## config.mk

```make
export PLATFORM = asap7
export DESIGN_NAME = pulse_trigger_processor
export DESIGN_NICKNAME = d
export VERILOG_FILES = /design/src/rtl/pulse_trig_pkg.sv /design/src/rtl/pulse_trigger_processor_chan_done_tracker.sv /design/src/rtl/pulse_trigger_processor.sv
export SDC_FILE = /design/constraint.sdc
export NUM_CORES = 1
export LEC_CHECK = 0
export BUFFER_PORTS_ARGS = -buffer_cell BUFx2_ASAP7_75t_R
export CAP_MARGIN = 40
export CORE_UTILIZATION = 56
export CORNER = TC
export CTS_BUF_LIST = BUFx8_ASAP7_75t_R
export DETAILED_ROUTE_END_ITERATION = 10
export MAX_ROUTING_LAYER = M5
export PLACE_DENSITY = 0.82
export SYNTH_ARGS = -nofsm -noshare
export SYNTH_HDL_FRONTEND = slang
export SYNTH_SLANG_ARGS = --single-unit
```

## constraint.sdc

```tcl
# times in ps, capacitances in fF
create_clock -name clk -period 610 [get_ports clk]
set_input_delay 91.5 -clock clk [delete_from_list [all_inputs] [get_ports clk]]
set_output_delay 91.5 -clock clk [all_outputs]
set_load 10 [all_outputs]
```

## src/rtl/pulse_trig_pkg.sv

```systemverilog
// Shared definitions for the pulse trigger processor: trigger-word and
// readout-record field positions, FSM state bit indices, and trig_length codes.
package pulse_trig_pkg;

    // Incoming Pulse Trigger FIFO word fields
    localparam int TRIG_TS_LSB  = 0;
    localparam int TRIG_TS_W    = 44;
    localparam int TRIG_NUM_LSB = 44;
    localparam int TRIG_NUM_W   = 24;
    localparam int TRIG_LEN_LSB = 68;
    localparam int TRIG_LEN_W   = 2;

    // Outgoing readout record fields
    localparam int REC_TS_LSB      = 0;
    localparam int REC_NUM_LSB     = 44;
    localparam int REC_LEN_LSB     = 68;
    localparam int REC_MASK_LSB    = 70;
    localparam int REC_TIMEOUT_BIT = 75;

    // One-hot FSM encoding; bit 3 is reserved and always 0
    localparam int ST_IDLE     = 0;
    localparam int ST_WAIT_ACQ = 1;
    localparam int ST_SEND     = 2;
    localparam int STATE_W     = 4;

    localparam logic [STATE_W-1:0] STATE_IDLE     = 4'b0001;
    localparam logic [STATE_W-1:0] STATE_WAIT_ACQ = 4'b0010;
    localparam logic [STATE_W-1:0] STATE_SEND     = 4'b0100;

    typedef enum logic [1:0] {
        TRIG_NONE     = 2'b00,
        TRIG_AM       = 2'b01,
        TRIG_LASER    = 2'b10,
        TRIG_LASER_AM = 2'b11
    } trig_len_e;

endpackage

```

## src/rtl/pulse_trigger_processor_chan_done_tracker.sv

```systemverilog
// chan_done_tracker: per-channel count of acquisitions completed but not yet
// claimed by a readout record. Saturates at all-ones and flags the lost pulse.
module chan_done_tracker #(
    parameter int PEND_W = 4
) (
    input  logic clk,
    input  logic reset,
    input  logic inc,
    input  logic consume,
    output logic nonzero,
    output logic sat_hit
);

    localparam logic [PEND_W-1:0] PEND_MAX = '1;

    logic [PEND_W-1:0] pend_q;
    logic              do_consume;

    // A consume request against an empty counter is ignored
    assign do_consume = consume & (pend_q != '0);
    assign nonzero    = (pend_q != '0);
    assign sat_hit    = inc & ~do_consume & (pend_q == PEND_MAX);

    // Pending count update: simultaneous inc and consume cancel out
    always_ff @(posedge clk) begin
        if (reset) begin
            pend_q <= '0;
        end else if (inc && !do_consume) begin
            if (pend_q != PEND_MAX) begin
                pend_q <= pend_q + 1'b1;
            end
        end else if (!inc && do_consume) begin
            pend_q <= pend_q - 1'b1;
        end
    end

endmodule

```

## src/rtl/pulse_trigger_processor.sv

```systemverilog
// pulse_trigger_processor: pops one trigger word, waits for all enabled
// channels to finish (or a timeout), then hands one record downstream.
// Optional per-trigger-type counters are built when
// PULSE_TRIG_TYPE_COUNTERS_EN is defined.
//
//   state    | meaning
//   ---------+--------------------------------------------------------
//   IDLE     | fifo_ready high; pop and latch the next trigger word
//   WAIT_ACQ | wait for every enabled channel to have a pending done
//   SEND     | hold the record on info_data until info_ready
module pulse_trigger_processor
    import pulse_trig_pkg::*;
#(
    parameter int NCHAN  = 5,
    parameter int PEND_W = 4
) (
    input  logic               clk,
    input  logic               reset,
    input  logic               fifo_valid,
    input  logic [127:0]       fifo_data,
    output logic               fifo_ready,
    input  logic [NCHAN-1:0]   chan_en,
    input  logic [NCHAN-1:0]   acq_done,
    input  logic [15:0]        thres_acq_timeout,
    input  logic               counters_clear,
    output logic               info_valid,
    output logic [127:0]       info_data,
    input  logic               info_ready,
    output logic [STATE_W-1:0] state,
    output logic [31:0]        processed_count,
    output logic [31:0]        timeout_count,
    output logic               pending_overflow
`ifdef PULSE_TRIG_TYPE_COUNTERS_EN
    ,
    output logic [31:0]        laser_count,
    output logic [31:0]        am_count,
    output logic [31:0]        laser_am_count
`endif
);

    logic [STATE_W-1:0]    state_q, state_d;
    logic [15:0]           timer_q;
    logic [TRIG_LEN_W-1:0] len_q;
    logic [TRIG_NUM_W-1:0] num_q;
    logic [TRIG_TS_W-1:0]  ts_q;
    logic [NCHAN-1:0]      pend_nz;
    logic [NCHAN-1:0]      sat_hit;
    logic [NCHAN-1:0]      all_ok;
    logic [NCHAN-1:0]      done_mask;
    logic                  close_rec;
    logic                  close_timeout;
    logic                  timeout_hit;
    logic                  send_hs;
    logic [127:0]          rec_d;

    wire unused_fifo_bits = ^fifo_data[127:TRIG_LEN_LSB+TRIG_LEN_W];

    genvar c;
    generate
        for (c = 0; c < NCHAN; c++) begin : g_chan
            chan_done_tracker #(.PEND_W(PEND_W)) u_trk (
                .clk     (clk),
                .reset   (reset),
                .inc     (acq_done[c]),
                .consume (done_mask[c]),
                .nonzero (pend_nz[c]),
                .sat_hit (sat_hit[c])
            );
        end
    endgenerate

    assign all_ok      = ~chan_en | pend_nz;
    assign timeout_hit = (thres_acq_timeout != 16'd0) &&
                         (timer_q == thres_acq_timeout - 16'd1);
    assign state       = state_q;

    // State register
    always_ff @(posedge clk) begin
        if (reset) begin
            state_q <= STATE_IDLE;
        end else begin
            state_q <= state_d;
        end
    end

    // Next state plus the close decision that drives channel consumption
    always_comb begin
        state_d       = state_q;
        done_mask     = '0;
        close_rec     = 1'b0;
        close_timeout = 1'b0;
        if (state_q[ST_IDLE]) begin
            if (fifo_valid) begin
                state_d = STATE_WAIT_ACQ;
            end
        end else if (state_q[ST_WAIT_ACQ]) begin
            if (&all_ok) begin
                done_mask = chan_en;
                close_rec = 1'b1;
                state_d   = STATE_SEND;
            end else if (timeout_hit) begin
                done_mask     = chan_en & pend_nz;
                close_rec     = 1'b1;
                close_timeout = 1'b1;
                state_d       = STATE_SEND;
            end
        end else if (state_q[ST_SEND]) begin
            if (info_ready) begin
                state_d = STATE_IDLE;
            end
        end else begin
            state_d = STATE_IDLE;
        end
    end

    // Outputs decoded from the state register
    always_comb begin
        fifo_ready = state_q[ST_IDLE];
        info_valid = state_q[ST_SEND];
        send_hs    = state_q[ST_SEND] & info_ready;
    end

    // Record assembly from the latched trigger word and close decision
    always_comb begin
        rec_d = '0;
        rec_d[REC_TS_LSB  +: TRIG_TS_W]  = ts_q;
        rec_d[REC_NUM_LSB +: TRIG_NUM_W] = num_q;
        rec_d[REC_LEN_LSB +: TRIG_LEN_W] = len_q;
        rec_d[REC_MASK_LSB +: NCHAN]     = done_mask;
        rec_d[REC_TIMEOUT_BIT]           = close_timeout;
    end

    // Trigger latch, wait timer and record register
    always_ff @(posedge clk) begin
        if (reset) begin
            timer_q   <= '0;
            len_q     <= '0;
            num_q     <= '0;
            ts_q      <= '0;
            info_data <= '0;
        end else begin
            if (state_q[ST_IDLE] && fifo_valid) begin
                len_q   <= fifo_data[TRIG_LEN_LSB +: TRIG_LEN_W];
                num_q   <= fifo_data[TRIG_NUM_LSB +: TRIG_NUM_W];
                ts_q    <= fifo_data[TRIG_TS_LSB  +: TRIG_TS_W];
                timer_q <= '0;
            end else if (state_q[ST_WAIT_ACQ] && !close_rec && timer_q != 16'hFFFF) begin
                timer_q <= timer_q + 16'd1;
            end
            if (close_rec) begin
                info_data <= rec_d;
            end else if (send_hs) begin
                info_data <= '0;
            end
        end
    end

    // Status counters; a clear beats a same-cycle increment
    always_ff @(posedge clk) begin
        if (reset || counters_clear) begin
            processed_count  <= '0;
            timeout_count    <= '0;
            pending_overflow <= 1'b0;
`ifdef PULSE_TRIG_TYPE_COUNTERS_EN
            laser_count      <= '0;
            am_count         <= '0;
            laser_am_count   <= '0;
`endif
        end else begin
            if (send_hs) begin
                processed_count <= processed_count + 32'd1;
            end
            if (close_timeout) begin
                timeout_count <= timeout_count + 32'd1;
            end
            if (|sat_hit) begin
                pending_overflow <= 1'b1;
            end
`ifdef PULSE_TRIG_TYPE_COUNTERS_EN
            if (send_hs) begin
                case (trig_len_e'(len_q))
                    TRIG_LASER:    laser_count    <= laser_count + 32'd1;
                    TRIG_AM:       am_count       <= am_count + 32'd1;
                    TRIG_LASER_AM: laser_am_count <= laser_am_count + 32'd1;
                    default:       ;
                endcase
            end
`endif
        end
    end

endmodule

```

Word-level counts from Yosys, hierarchy flattened:

Index checks and enable logic that the tools add are counted.
W data, S select, Z words.

* $add $sub $neg: 14
* eq/ne operators: 20
* mux-type cells: 35
* bitwise operators: 24
* reductions and logical operators: 48

Operators by type and width (count)
* $mux W76: 2
* $mux W4: 22
* $add A32 B1 Y32 const B: 2
* $ne A4 B4 Y1 const B: 6
* $add A4 B1 Y4 const B: 5
* $eq A4 B4 Y1 const B: 5
* $mux W5: 4
* $reduce_bool A4 Y1: 5
* $sub A4 B1 Y4 const B: 5
* $add A16 B1 Y16 const B: 1
* $and A1 B1 Y1: 16
* $eq A16 B16 Y1: 1
* $ne A16 B16 Y1 const B: 1
* $reduce_bool A16 Y1: 1
* $sub A16 B1 Y16 const B: 1
* $logic_and A1 B1 Y1: 14
* $ne A2 B2 Y1 const B: 6
* $reduce_and A2 Y1: 6
* $reduce_bool A2 Y1: 6
* $logic_not A1 Y1: 11
* $mux W1: 7
* $and A5 B5 Y5: 1
* $not A1 Y1: 5
* $not A5 Y5: 1
* other kinds (7): 7

* register bits: 251
* bits of input ports: 159
* output and inout bits: 199
* word-level logic and storage cells: 158

Longest topological paths before layout:

Gate-level depths: netlist of the first run.

* word-level depth: 12
* depth in mapped cells: 14

By module:

Synthesis of the first run repeated with hierarchy kept, for this count alone.

* cell total of the unflattened synthesis: 1474
* area, all modules: 185.370 um2

Modules (own cells, without submodules)
* pulse_trigger_processor: instances 1, cells each 1254, area each 159.709 um2, seq. area each 67.068 um2
* chan_done_tracker: instances 5, cells each 44, area each 5.132 um2, seq. area each 1.166 um2

Worst setup path before layout of the first run:

OpenSTA, ideal clock, no wires.

* path type: input -> register
* start: input thres_acq_timeout[0]
* end: register g_chan[4].u_trk.pend_q[3]
* setup time: 21.6 ps
* arrival time: 563.3 ps
* setup slack: 25.1 ps
* stages on the path: 14
* path buffers: 2
* path through: BUFx2 OR5x1 BUFx3 OR3x1 XOR2x2 OR5x1 OR5x1 AND3x1 INVx1 FAx1 FAx1 AND5x1 OAI21x1 AOI21x1

* longest elaborated chain between the ends: 12

RTL lines
* from (decl): RTL line pulse_trigger_processor.sv:24 `input logic [15:0] thres_acq_timeout,`
* $sub A16 B1 Y16: RTL line pulse_trigger_processor.sv:74 `(timer_q == thres_acq_timeout - 16'd1);`
* $eq A16 B16 Y1: RTL line pulse_trigger_processor.sv:74
* $logic_and A1 B1 Y1 (*): RTL line pulse_trigger_processor.sv:73 `assign timeout_hit = (thres_acq_timeout != 16'd0) &&`
* $mux W5 (*): RTL line pulse_trigger_processor.sv:101 `end else if (timeout_hit) begin`
* $mux W5 (*): RTL line pulse_trigger_processor.sv:97 `if (&all_ok) begin`
* $mux W5 (*): RTL line pulse_trigger_processor.sv:96 `end else if (state_q[ST_WAIT_ACQ]) begin`
* $mux W5 (*): RTL line pulse_trigger_processor.sv:92 `if (state_q[ST_IDLE]) begin`
* $and A1 B1 Y1 (*): RTL line pulse_trigger_processor_chan_done_tracker.sv:20 `assign do_consume = consume & (pend_q != '0);`
* $logic_not A1 Y1: RTL line pulse_trigger_processor_chan_done_tracker.sv:28 `end else if (inc && !do_consume) begin`
* $logic_and A1 B1 Y1: RTL line pulse_trigger_processor_chan_done_tracker.sv:28
* $ne A2 B2 Y1 (no source line) / $reduce_bool A2 Y1 (equally long branches)
* $reduce_and A2 Y1 (no source line)
* to (signal assigned): RTL line pulse_trigger_processor_chan_done_tracker.sv:30 `pend_q <= pend_q + 1'b1;`
* to (signal assigned): RTL line pulse_trigger_processor_chan_done_tracker.sv:33 `pend_q <= pend_q - 1'b1;`
* to (decl): RTL line pulse_trigger_processor_chan_done_tracker.sv:16 `logic [PEND_W-1:0] pend_q;`

Mark *: on every way between the ends. The rest lies on a longest branch, timed or not.
A chain may end at the register's enable or synchronous reset.

Worst setup path in the final report of the first run:

* start: input thres_acq_timeout[1]
* end: register g_chan[4].u_trk.pend_q[3]

The elaborated chain is that of the path after synthesis.

==> results of run 1 <==
## sequential cells by signal, summed over array words and instances, names as in the netlist
| signal | cells |
|---|---|
| g_chan.u_trk.pend_q | 20 |
| info_data | 76 |
| len_q | 2 |
| num_q | 24 |
| pending_overflow | 1 |
| processed_count | 32 |
| state | 3 |
| timeout_count | 32 |
| timer_q | 16 |
| ts_q | 44 |
## worst paths after layout
path | startpoint | to | depth (start not counted)
worst max register to register | processed_count[2] | processed_count[31] | 8
worst max-delay path | thres_acq_timeout[1] | g_chan[4].u_trk.pend_q[3] | 13
worst min register to register | g_chan[4].u_trk.pend_q[3] | g_chan[4].u_trk.pend_q[3] | 2
worst min-delay path | fifo_data[14] | ts_q[14] | 2
## routing by layer
layer	global-route usage, %	share of wire, %	vias to the layer above
M4	3.103	10	213
M7	-	0	-
M6	-	0	0
M2	24.71	38	6563
M5	3.397	6.3	0
M1	-	-	5005
M3	20.20	45	702
## power by group through the flow
stage	Sequential [mW]	Combinational (mW)	Clock, mW
2_1_floorplan	0.539	0.130	0
3_3_place_gp	0.541	0.144	0
3_5_place_dp	0.541	0.145	0
4_1_cts	0.526	0.145	0.380
5_1_grt	0.526	0.152	0.395
6_report	0.526	0.145	0.375
## cell usage in the layout (no fill, tap or decap), types with 2 or more instances in the layout
master    Yosys  layout
NOR3x1        3       3
BUFx6f        0       5
INVx1       200     211
AO21x1       28      27
OA211x2      89      89
INVx3         0       2
NAND2x1     110     110
DFFHQNx1    250     250
AND2x2      122     122
OAI21x1      30      30
AO32x1        4       4
TIELOx1       1      53
XOR2x2       12      12
AO221x1       2       2
AO31x2        7       7
AOI221x1      5       5
OR3x1        52      52
BUFx2       126     246
AOI211x1      4       4
OR5x1        29      29
AND5x1       12      12
BUFx3         2      14
NOR2x1       18      18
OA31x2        2       2
BUFx8         0      36
OAI22x1      70      70
AOI21x1      11      11
FAx1          6       6
AND4x1       12      12
AND3x1       59      59
OR2x2        28      28
INVx2         0       2
OR4x1        37      37
OA21x2        6       6
XNOR2x2      41      41
## metrics by stage
step                total power, mW  hold slack [ps]  cells  worst slack (ps)  utilization [%]
finish                        1.047            37.99   1754             93.13            64.79
global route                  1.074            32.62   1754             85.20            64.79
CTS                           1.051            34.37   1754             98.65            64.79
detailed placement           0.6860            67.16   1702             11.50            62.51
global placement             0.6846            66.02   1702             16.25            62.51
floorplan                    0.6690            63.29   1435             25.10                -
## worst reg2reg max path, stage delays in order (launching register included)
cell and delay (ps):
DFFHQNx1 65, OR4x1 53, OR5x1 56, OR5x1 66, OR5x1 68, OR5x1 70
OR5x1 69, OAI21x1 18, AND3x2 29
## kinds of logic (layout without fill, tap and decap cells)
kind of cell    count (synthesis)  count (layout)  share of synthesized area [%]
simple gates                  484             484                          24.91
buf+inv                       328             517                          10.12
compound gates                260             260                          18.64
flops                         250             250                          40.76
xor+xnor                       54              54                          4.850
fa+ha+maj                       6               6                         0.6848
other cells                     1              53                        0.02446
## layout make-up
class	instances	area, um2	share of cell area (%)
multi-input cells	804	87.82	43.34
tie cells	53	2.318	1.144
flip-flops and latches	250	72.90	35.98
clock inverters	16	0.8311	0.4102
clock buffers	36	6.299	3.109
inverters	200	8.777	4.332
well taps	130	3.791	1.871
repair buffers	265	19.89	9.815
==> flow_metrics.tcl, run 1 <==
set metrics [dict create \
    clk_root_buffer_cell "BUFx8" \
    dp_hpwl_um 2543 \
    clock_latency_ps 85 \
    synth_area_leaders "DFFHQNx1, AND2x2, OA211x2" \
    relSlewSlack_pct 45.02 \
    fin_nets 1768 \
    rsz0062_at_grt "false" \
    grt_max_degree 104 \
    fmaxAchievable_mhz 1935 \
    initial_core_util_pct 57.19 \
    grt-ovfl-total 0 \
    cts_made_buffers 29 \
    rrSetupSlack_ps 106 \
    drc 0 \
    routed_wl_um 3468 \
    drtIter0Drc 327 \
    critPathLaunchType "input pin" \
    clock_path_buffers 3 \
    ir_drop_mv 1.530 \
    synth-main-ff-cell "DFFHQNx1" \
    grt_util_all_layers_pct 13.67 \
    internal_power_uw 768.8 \
    drt_pre_antenna_iters 4 \
    clock_sinks 250 \
    setup_viol_count_final 0 \
    post_drt_via_cell_ratio 7.117 \
    clkTransAtPathRegs_ps 16 \
    wire_per_inst_um 1.977 \
    core-area_um2 312.7 \
    synth-seq-area-share_pct 40.76 \
    end_kind "flop" \
    cts_hold_buf 0 \
    worstSetupPathType "input pin to flop" \
    portBuffers 246 \
    cp.required_ps 676 \
    worstMarginPinSlew_ps 175.9 \
    fin_crit_sh_pct 84.73 \
    tns_ps 0 \
    cts.repair.resized 0 \
    vias 12480 \
    drt-m2-wl_um 1326 \
    synth.most_common_cell "DFFHQNx1" \
    crit_arrival_ps 583 \
    power.switching_uw 277.9 \
    io_pins 358 \
    synthTopCellsByCount "DFFHQNx1, INVx1, BUFx2, AND2x2, NAND2x1" \
    fp.dieArea_um2 394.9 \
    status "finished, final reports clean" \
    cp_max_fo 8 \
    synthesis.area_um2 178.9 \
    path_cells "BUFx2, OR5x1, OR5x1, XOR2x2, OR4x1, OR5x1, AND3x1, INVx1, FAx1, FAx1, AND5x1, OAI21x1, AOI21x1" \
    synth_warnings 1 \
    fp.dieH_um 19.87 \
    grt_pass1_vias 11910 \
    antennaDiodeCount 0 \
    cts_setup_buffers 0 \
    fin_area_um2 202.6 \
    p_leak_nw 187.2 \
    route.m3.wl_um 1574 \
    drv_slew 0 \
    finalCriticalPeriod_ps 516.9 \
    crit_slowest_cell "OR5x1" \
    syn_inst 1383 \
    final.setup_skew_ps 5.532 \
    syn_to_final_growth_pct 13.29 \
    htree_levels 1 \
    yosysTopAreaCell "DFFHQNx1" \
    ys_types 36 \
    row_count 65 \
    crit_family "simple AND/OR/NAND/NOR gates" \
    place_area_um2 195.5 \
    p_sw_share_pct 26.54 \
    wl_m4_um 348 \
    cp_slowest_stage_delay_ps 70 \
    synth-seq-cells 250 \
    syn_avg_cell_area_um2 0.1293 \
    crit_buf_inv 2 \
    max-cap-violations 0 \
    cts_tree "done" \
    nFillCells 1636 \
    drive_gt1_share_pct 37.93 \
    synth_top_area_share_pct 40.76 \
    finalHoldViolCount 0 \
    grt_first_pass_wirelength_um 5571 \
    worstHoldPathType "input pin to flop" \
    die_w_um 19.87 \
    cpMostUsedCell "OR5x1" \
    p_seq_share_pct 50.3 \
    clkPwrFrac_pct 35.9 \
    synth-async-reset-ratio_pct 0 \
    combPwrFrac_pct 13.9 \
    powerDensity_nw_per_um2 5167 \
    antenna_left 0 \
    gp_congestion 0.5905 \
]
Power figures use the tool's default switching activity.
==> run 2: changes to the inputs <==
==> constraint.sdc (replaced) <==
# times in ps, capacitances in fF
create_clock -name clk -period 500 [get_ports clk]
set_input_delay 75 -clock clk [delete_from_list [all_inputs] [get_ports clk]]
set_output_delay 75 -clock clk [all_outputs]
set_load 10 [all_outputs]
==> run 2 against run 1 <==
Critical path depth is 5 lower. Combinational power up 29%. Power is 20% higher. Sequential cell count is the same. Non-clock buffer count rose by 52. Clock skew is 1.5 ps higher. Core utilization rose by 1.5 points. Count of clock-buffer cells in the layout shrank 3. Register-to-register slack got worse by 81 ps. Hold slack worse by 18 ps. Largest cell class unchanged. Largest power group unchanged.
==> flow_metrics.tcl, run 2 (synthesized netlist as in run 1, its figures left out) <==
set metrics [dict create \
    holdWs_ps 20.29 \
    finalHoldViolCount 0 \
    crit_arrival_ps 547 \
    antennaDiodeCount 0 \
    core-area_um2 312.7 \
    clock_path_buffers 3 \
    drc 0 \
    wire_per_inst_um 1.952 \
    reg.largest.list "info_data x76, ts_q x44" \
    dp_hpwl_um 2606 \
    tns_ps 0 \
    drtIter0Drc 350 \
    drt-m2-wl_um 1310 \
    fp.dieArea_um2 394.9 \
    finalCriticalPeriod_ps 475.7 \
    grt-ovfl-total 0 \
    powerDensity_nw_per_um2 6078 \
    max-cap-violations 0 \
    worstMarginPinSlew_ps 147.1 \
    die_w_um 19.87 \
    final_common_cell "DFFHQNx1" \
    fin_area_um2 207.4 \
    setup_slack_ps 24.26 \
    grt_first_pass_wirelength_um 5632 \
    wl_m4_um 332 \
    worstHoldPathType "input pin to flop" \
    final_cell_mix "DFFHQNx1, BUFx2, INVx1" \
    initial_core_util_pct 57.19 \
    clk_root_buffer_cell "BUFx8" \
    rsz0062_at_grt "false" \
    post_drt_via_cell_ratio 7.088 \
    clock_sinks 250 \
    power.total_mw 1.261 \
    end_kind "flop" \
    ir_drop_mv 1.811 \
    placedCellCount 1754 \
    row_count 65 \
    setup_viol_count_final 0 \
    fin_crit_sh_pct 95.15 \
    gp_congestion 0.5954 \
    critPathLaunchType "flop" \
    drv_slew 0 \
    cp.required_ps 572 \
    io_pins 358 \
    clkTransAtPathRegs_ps 15 \
    status "finished, final reports clean" \
    cts_tree "done" \
    fp.dieH_um 19.87 \
    drt_pre_antenna_iters 4 \
    routed_wl_um 3510 \
    fmaxAchievable_mhz 2102 \
    vias 12740 \
    clock_latency_ps 86 \
    syn_to_final_growth_pct 15.97 \
    cts.repair.resized 0 \
    relSlewSlack_pct 54.04 \
    regMostFlops "info_data" \
    nFillCells 1654 \
    utilization_pct 66.32 \
    worstSetupPathType "flop to flop" \
    drive_gt1_share_pct 39.99 \
    place_ws_ps -40.44 \
    antenna_left 0 \
    htree_levels 1 \
    grt_pass1_vias 12300 \
    cts_made_buffers 30 \
    cts_hold_buf 0 \
    final.setup_skew_ps 7.040 \
    p_leak_nw 196.5 \
    grt_util_all_layers_pct 13.69 \
    cts_setup_buffers 0 \
    finalNonFillerCells 1798 \
    fin_nets 1821 \
    grt_max_degree 69 \
    place_area_um2 200.8 \
    route.m3.wl_um 1634 \
    portBuffers 246 \
    largest_reg_flops 76 \
    cp_max_fo 6 \
]
## run 2: report_power, final
group | leakage (nW) | internal (mW) | switching [mW] | total [mW]
sequential | 55.4 | 0.622 | 0.0200 | 0.642
clock | 8.36 | 0.228 | 0.204 | 0.432
combinational | 133 | 0.0738 | 0.113 | 0.187
total | 196 | 0.924 | 0.337 | 1.26
## run 2: path summary, 6_finish.rpt
| check | cells after the start | slack, ps | from | to |
|---|---|---|---|---|
| worst max-delay path | 8 | 24 | processed_count[2] | processed_count[31] |
| worst min register to register | 2 | 66 | ts_q[8] | info_data[8] |
| worst min-delay path | 2 | 20 | fifo_data[51] | num_q[7] |
| worst max register to register | 8 | 24 | processed_count[2] | processed_count[31] |
## run 2: cell type report
class                   count  area (um2)  area share, %
clock buffers              33       5.774          2.784
clock inverters            11      0.8165         0.3936
inverters                 200       8.792          4.239
multi-input cells         804       87.95          42.40
flip-flops and latches    250       72.90          35.15
well taps                 130       3.791          1.828
tie cells                  53       2.318          1.118
repair buffers            317       25.08          12.09
## run 2: worst max-delay path, cell delays in order (launching register included)
cell and delay, ps:
DFFHQNx1 63, OR4x1 54, OR5x1 53, OR5x1 52
OR5x1 64, OR5x1 66, OR5x1 62, OAI21x1 17
AND3x2 29
## run 2: routing by layer
| metal | up-vias | global-route usage, % | share of wire [%] |
|---|---|---|---|
| M1 | 5103 | - | - |
| M2 | 6679 | 24.19 | 37 |
| M3 | 749 | 21.00 | 47 |
| M4 | 213 | 2.403 | 9.5 |
| M5 | 0 | 3.722 | 6.6 |
| M6 | 0 | - | 0 |
| M7 | - | - | 0 |
==> run 3: changes to the inputs <==
--- a/config.mk
+++ b/config.mk
@@ -7,12 +7,11 @@
 export LEC_CHECK = 0
 export BUFFER_PORTS_ARGS = -buffer_cell BUFx2_ASAP7_75t_R
 export CAP_MARGIN = 40
-export CORE_UTILIZATION = 56
+export CORE_UTILIZATION = 55
 export CORNER = TC
-export CTS_BUF_LIST = BUFx8_ASAP7_75t_R
 export DETAILED_ROUTE_END_ITERATION = 10
 export MAX_ROUTING_LAYER = M5
-export PLACE_DENSITY = 0.82
+export PLACE_DENSITY = 0.81
 export SYNTH_ARGS = -nofsm -noshare
 export SYNTH_HDL_FRONTEND = slang
 export SYNTH_SLANG_ARGS = --single-unit
==> run 3 against run 2 <==
Core utilization increased by 0.70 points. Fmax shrank 1.4%. Setup slack got worse by 6.7 ps. Largest cell class unchanged. Count of clock-buffer cells in the layout is 17 higher. Power increased by 6.7%. Clock power is 17% higher. Sequential power about the same. Global-route usage about the same. Routed wire length rose by 3.9%. Critical path depth did not move. Critical endpoint unchanged. Largest power group unchanged. Clock skew rose by 2.0 ps.
==> flow_metrics.tcl, run 3 (synthesized netlist as in run 1, its figures left out) <==
set metrics [dict create \
    io_pins 358 \
    cts_made_buffers 29 \
    final_common_cell "BUFx2" \
    portBuffers 246 \
    die_w_um 20.03 \
    status "finished, final reports clean" \
    regMostFlops "info_data" \
    reg.largest.list "info_data x76, ts_q x44" \
    gp_congestion 0.5863 \
    core-area_um2 320.4 \
    placedCellCount 1764 \
    wire_per_inst_um 1.932 \
    tns_ps 0 \
    path_cells "OR4x1, OR5x1, OR5x1, OR5x1, OR5x1, OR5x1, OAI21x1, AND3x2" \
    relSlewSlack_pct 48.65 \
    antennaDiodeCount 0 \
    setup_viol_count_final 0 \
    p_leak_nw 204.9 \
    multi_input_area_um2 87.95 \
    cp_max_fo 6 \
    finalNonFillerCells 1887 \
    initial_core_util_pct 55.81 \
    nFillCells 1546 \
    dp_hpwl_um 2617 \
    fin_nets 1898 \
    drive_gt1_share_pct 43.42 \
    clock_path_buffers 3 \
    antenna_left 0 \
    fp.dieH_um 20.03 \
    syn_to_final_growth_pct 20.08 \
    drt_pre_antenna_iters 4 \
    grt_util_all_layers_pct 13.70 \
    clk_root_buffer_cell "BUFx4" \
    worstHoldPathType "input pin to flop" \
    drtIter0Drc 323 \
    routed_wl_um 3646 \
    clock_latency_ps 103 \
    finalCriticalPeriod_ps 482.5 \
    fp.dieArea_um2 401.3 \
    ir_drop_mv 2.289 \
    row_count 66 \
    crit_slowest_cell "OR5x1" \
    fin_crit_sh_pct 96.49 \
    largest_reg_flops 76 \
    final.setup_skew_ps 9.087 \
    vias 13190 \
    grt-ovfl-total 0 \
    finalHoldViolCount 0 \
    max-cap-violations 0 \
    grt_pass1_vias 12450 \
    htree_levels 1 \
    cpMostUsedCell "OR5x1" \
    cp_slowest_stage_delay_ps 65 \
    drv_slew 0 \
    end_kind "flop" \
    grt_max_degree 89 \
    drc 0 \
    rsz0062_at_grt "false" \
    fmaxAchievable_mhz 2073 \
    cp.required_ps 588 \
    clkTransAtPathRegs_ps 16 \
    powerDensity_nw_per_um2 6264 \
    crit_arrival_ps 570 \
    post_drt_via_cell_ratio 6.992 \
    critPathLaunchType "flop" \
    regArea_um2 72.90 \
    worstSetupPathType "flop to flop" \
    final_cell_mix "BUFx2, DFFHQNx1, INVx1" \
    grt_first_pass_wirelength_um 5814 \
    cts_tree "done" \
    clock_sinks 250 \
    worstMarginPinSlew_ps 164.3 \
]
[run 3: cell count changes in the layout (fill, tap and decap cells not counted), moves of 2 or more]
cell / before / now
BUFx2: 246 / 323
BUFx3: 55 / 63
BUFx4f: 0 / 8
INVx1: 206 / 198
BUFx8: 33 / 26
BUFx10: 0 / 6
BUFx4: 0 / 3
INVx2: 3 / 1
INVx3: 1 / 3
[run 3: worst paths after layout]
check / slack [ps] / startpoint / depth (start not counted) / to
setup / recovery: 18 / processed_count[2] / 8 / processed_count[31]
hold / removal: 14 / fifo_valid / 3 / state[2]
setup reg to reg: 18 / processed_count[2] / 8 / processed_count[31]
hold reg to reg: 66 / g_chan[4].u_trk.pend_q[3] / 2 / g_chan[4].u_trk.pend_q[3]
[run 3: layer usage]
layer / vias to the layer above / routed length, um / global-route usage (%) / share of wire (%)
M5: 0 / 190 / 3.182 / 5.2
M1: 5266 / - / - / -
M7: - / 0 / - / 0
M2: 6954 / 1407 / 24.62 / 39
M4: 217 / 300 / 2.615 / 8.2
M3: 757 / 1747 / 20.92 / 48
M6: 0 / 0 / - / 0
[run 3: critical path, delay by kind of cell (launching register included)]
family | cells | cell delay (ps)
simple gates | 7 | 385
flops | 1 | 63
compound gates | 1 | 17
[run 3: through the flow]
step	power (mW)	setup WS, ps	utilization (%)	hold slack, ps	cell area [um2]
2_1_floorplan	0.8169	-47.62	-	62.82	181.5
4_1_cts	1.345	22.70	66.20	0.02663	212.1
5_1_grt	1.378	11.14	67.02	8.369	214.8
3_5_place_dp	0.8470	-41.26	62.93	65.95	201.6
6_report	1.345	17.54	67.02	14.23	214.8
3_3_place_gp	0.8449	-33.94	62.93	65.14	201.6
[run 3: layout make-up]
class	instances	share of cell area [%]
Multi-Input combinational cell	804	40.95
Sequential cell	250	33.94
Timing Repair Buffer	395	14.41
Inverter	200	4.094
Clock buffer	50	3.612
Tap cell	132	1.792
Tie cell	53	1.079
Clock inverter	3	0.1222
[run 3: repair_timing]
item                                    CTS  global route
gates resized for setup                   0             0
hold buffers                             34            36
endpoints found under the setup margin    0             0
hold endpoints to repair                 34            36
setup buffers                             0             0
[run 3: report_power, final]
| part | internal [mW] | switching, mW |
|---|---|---|
| clock | 0.293 | 0.215 |
| combinational | 0.0815 | 0.116 |
| sequential | 0.621 | 0.0199 |
| total | 0.995 | 0.351 |
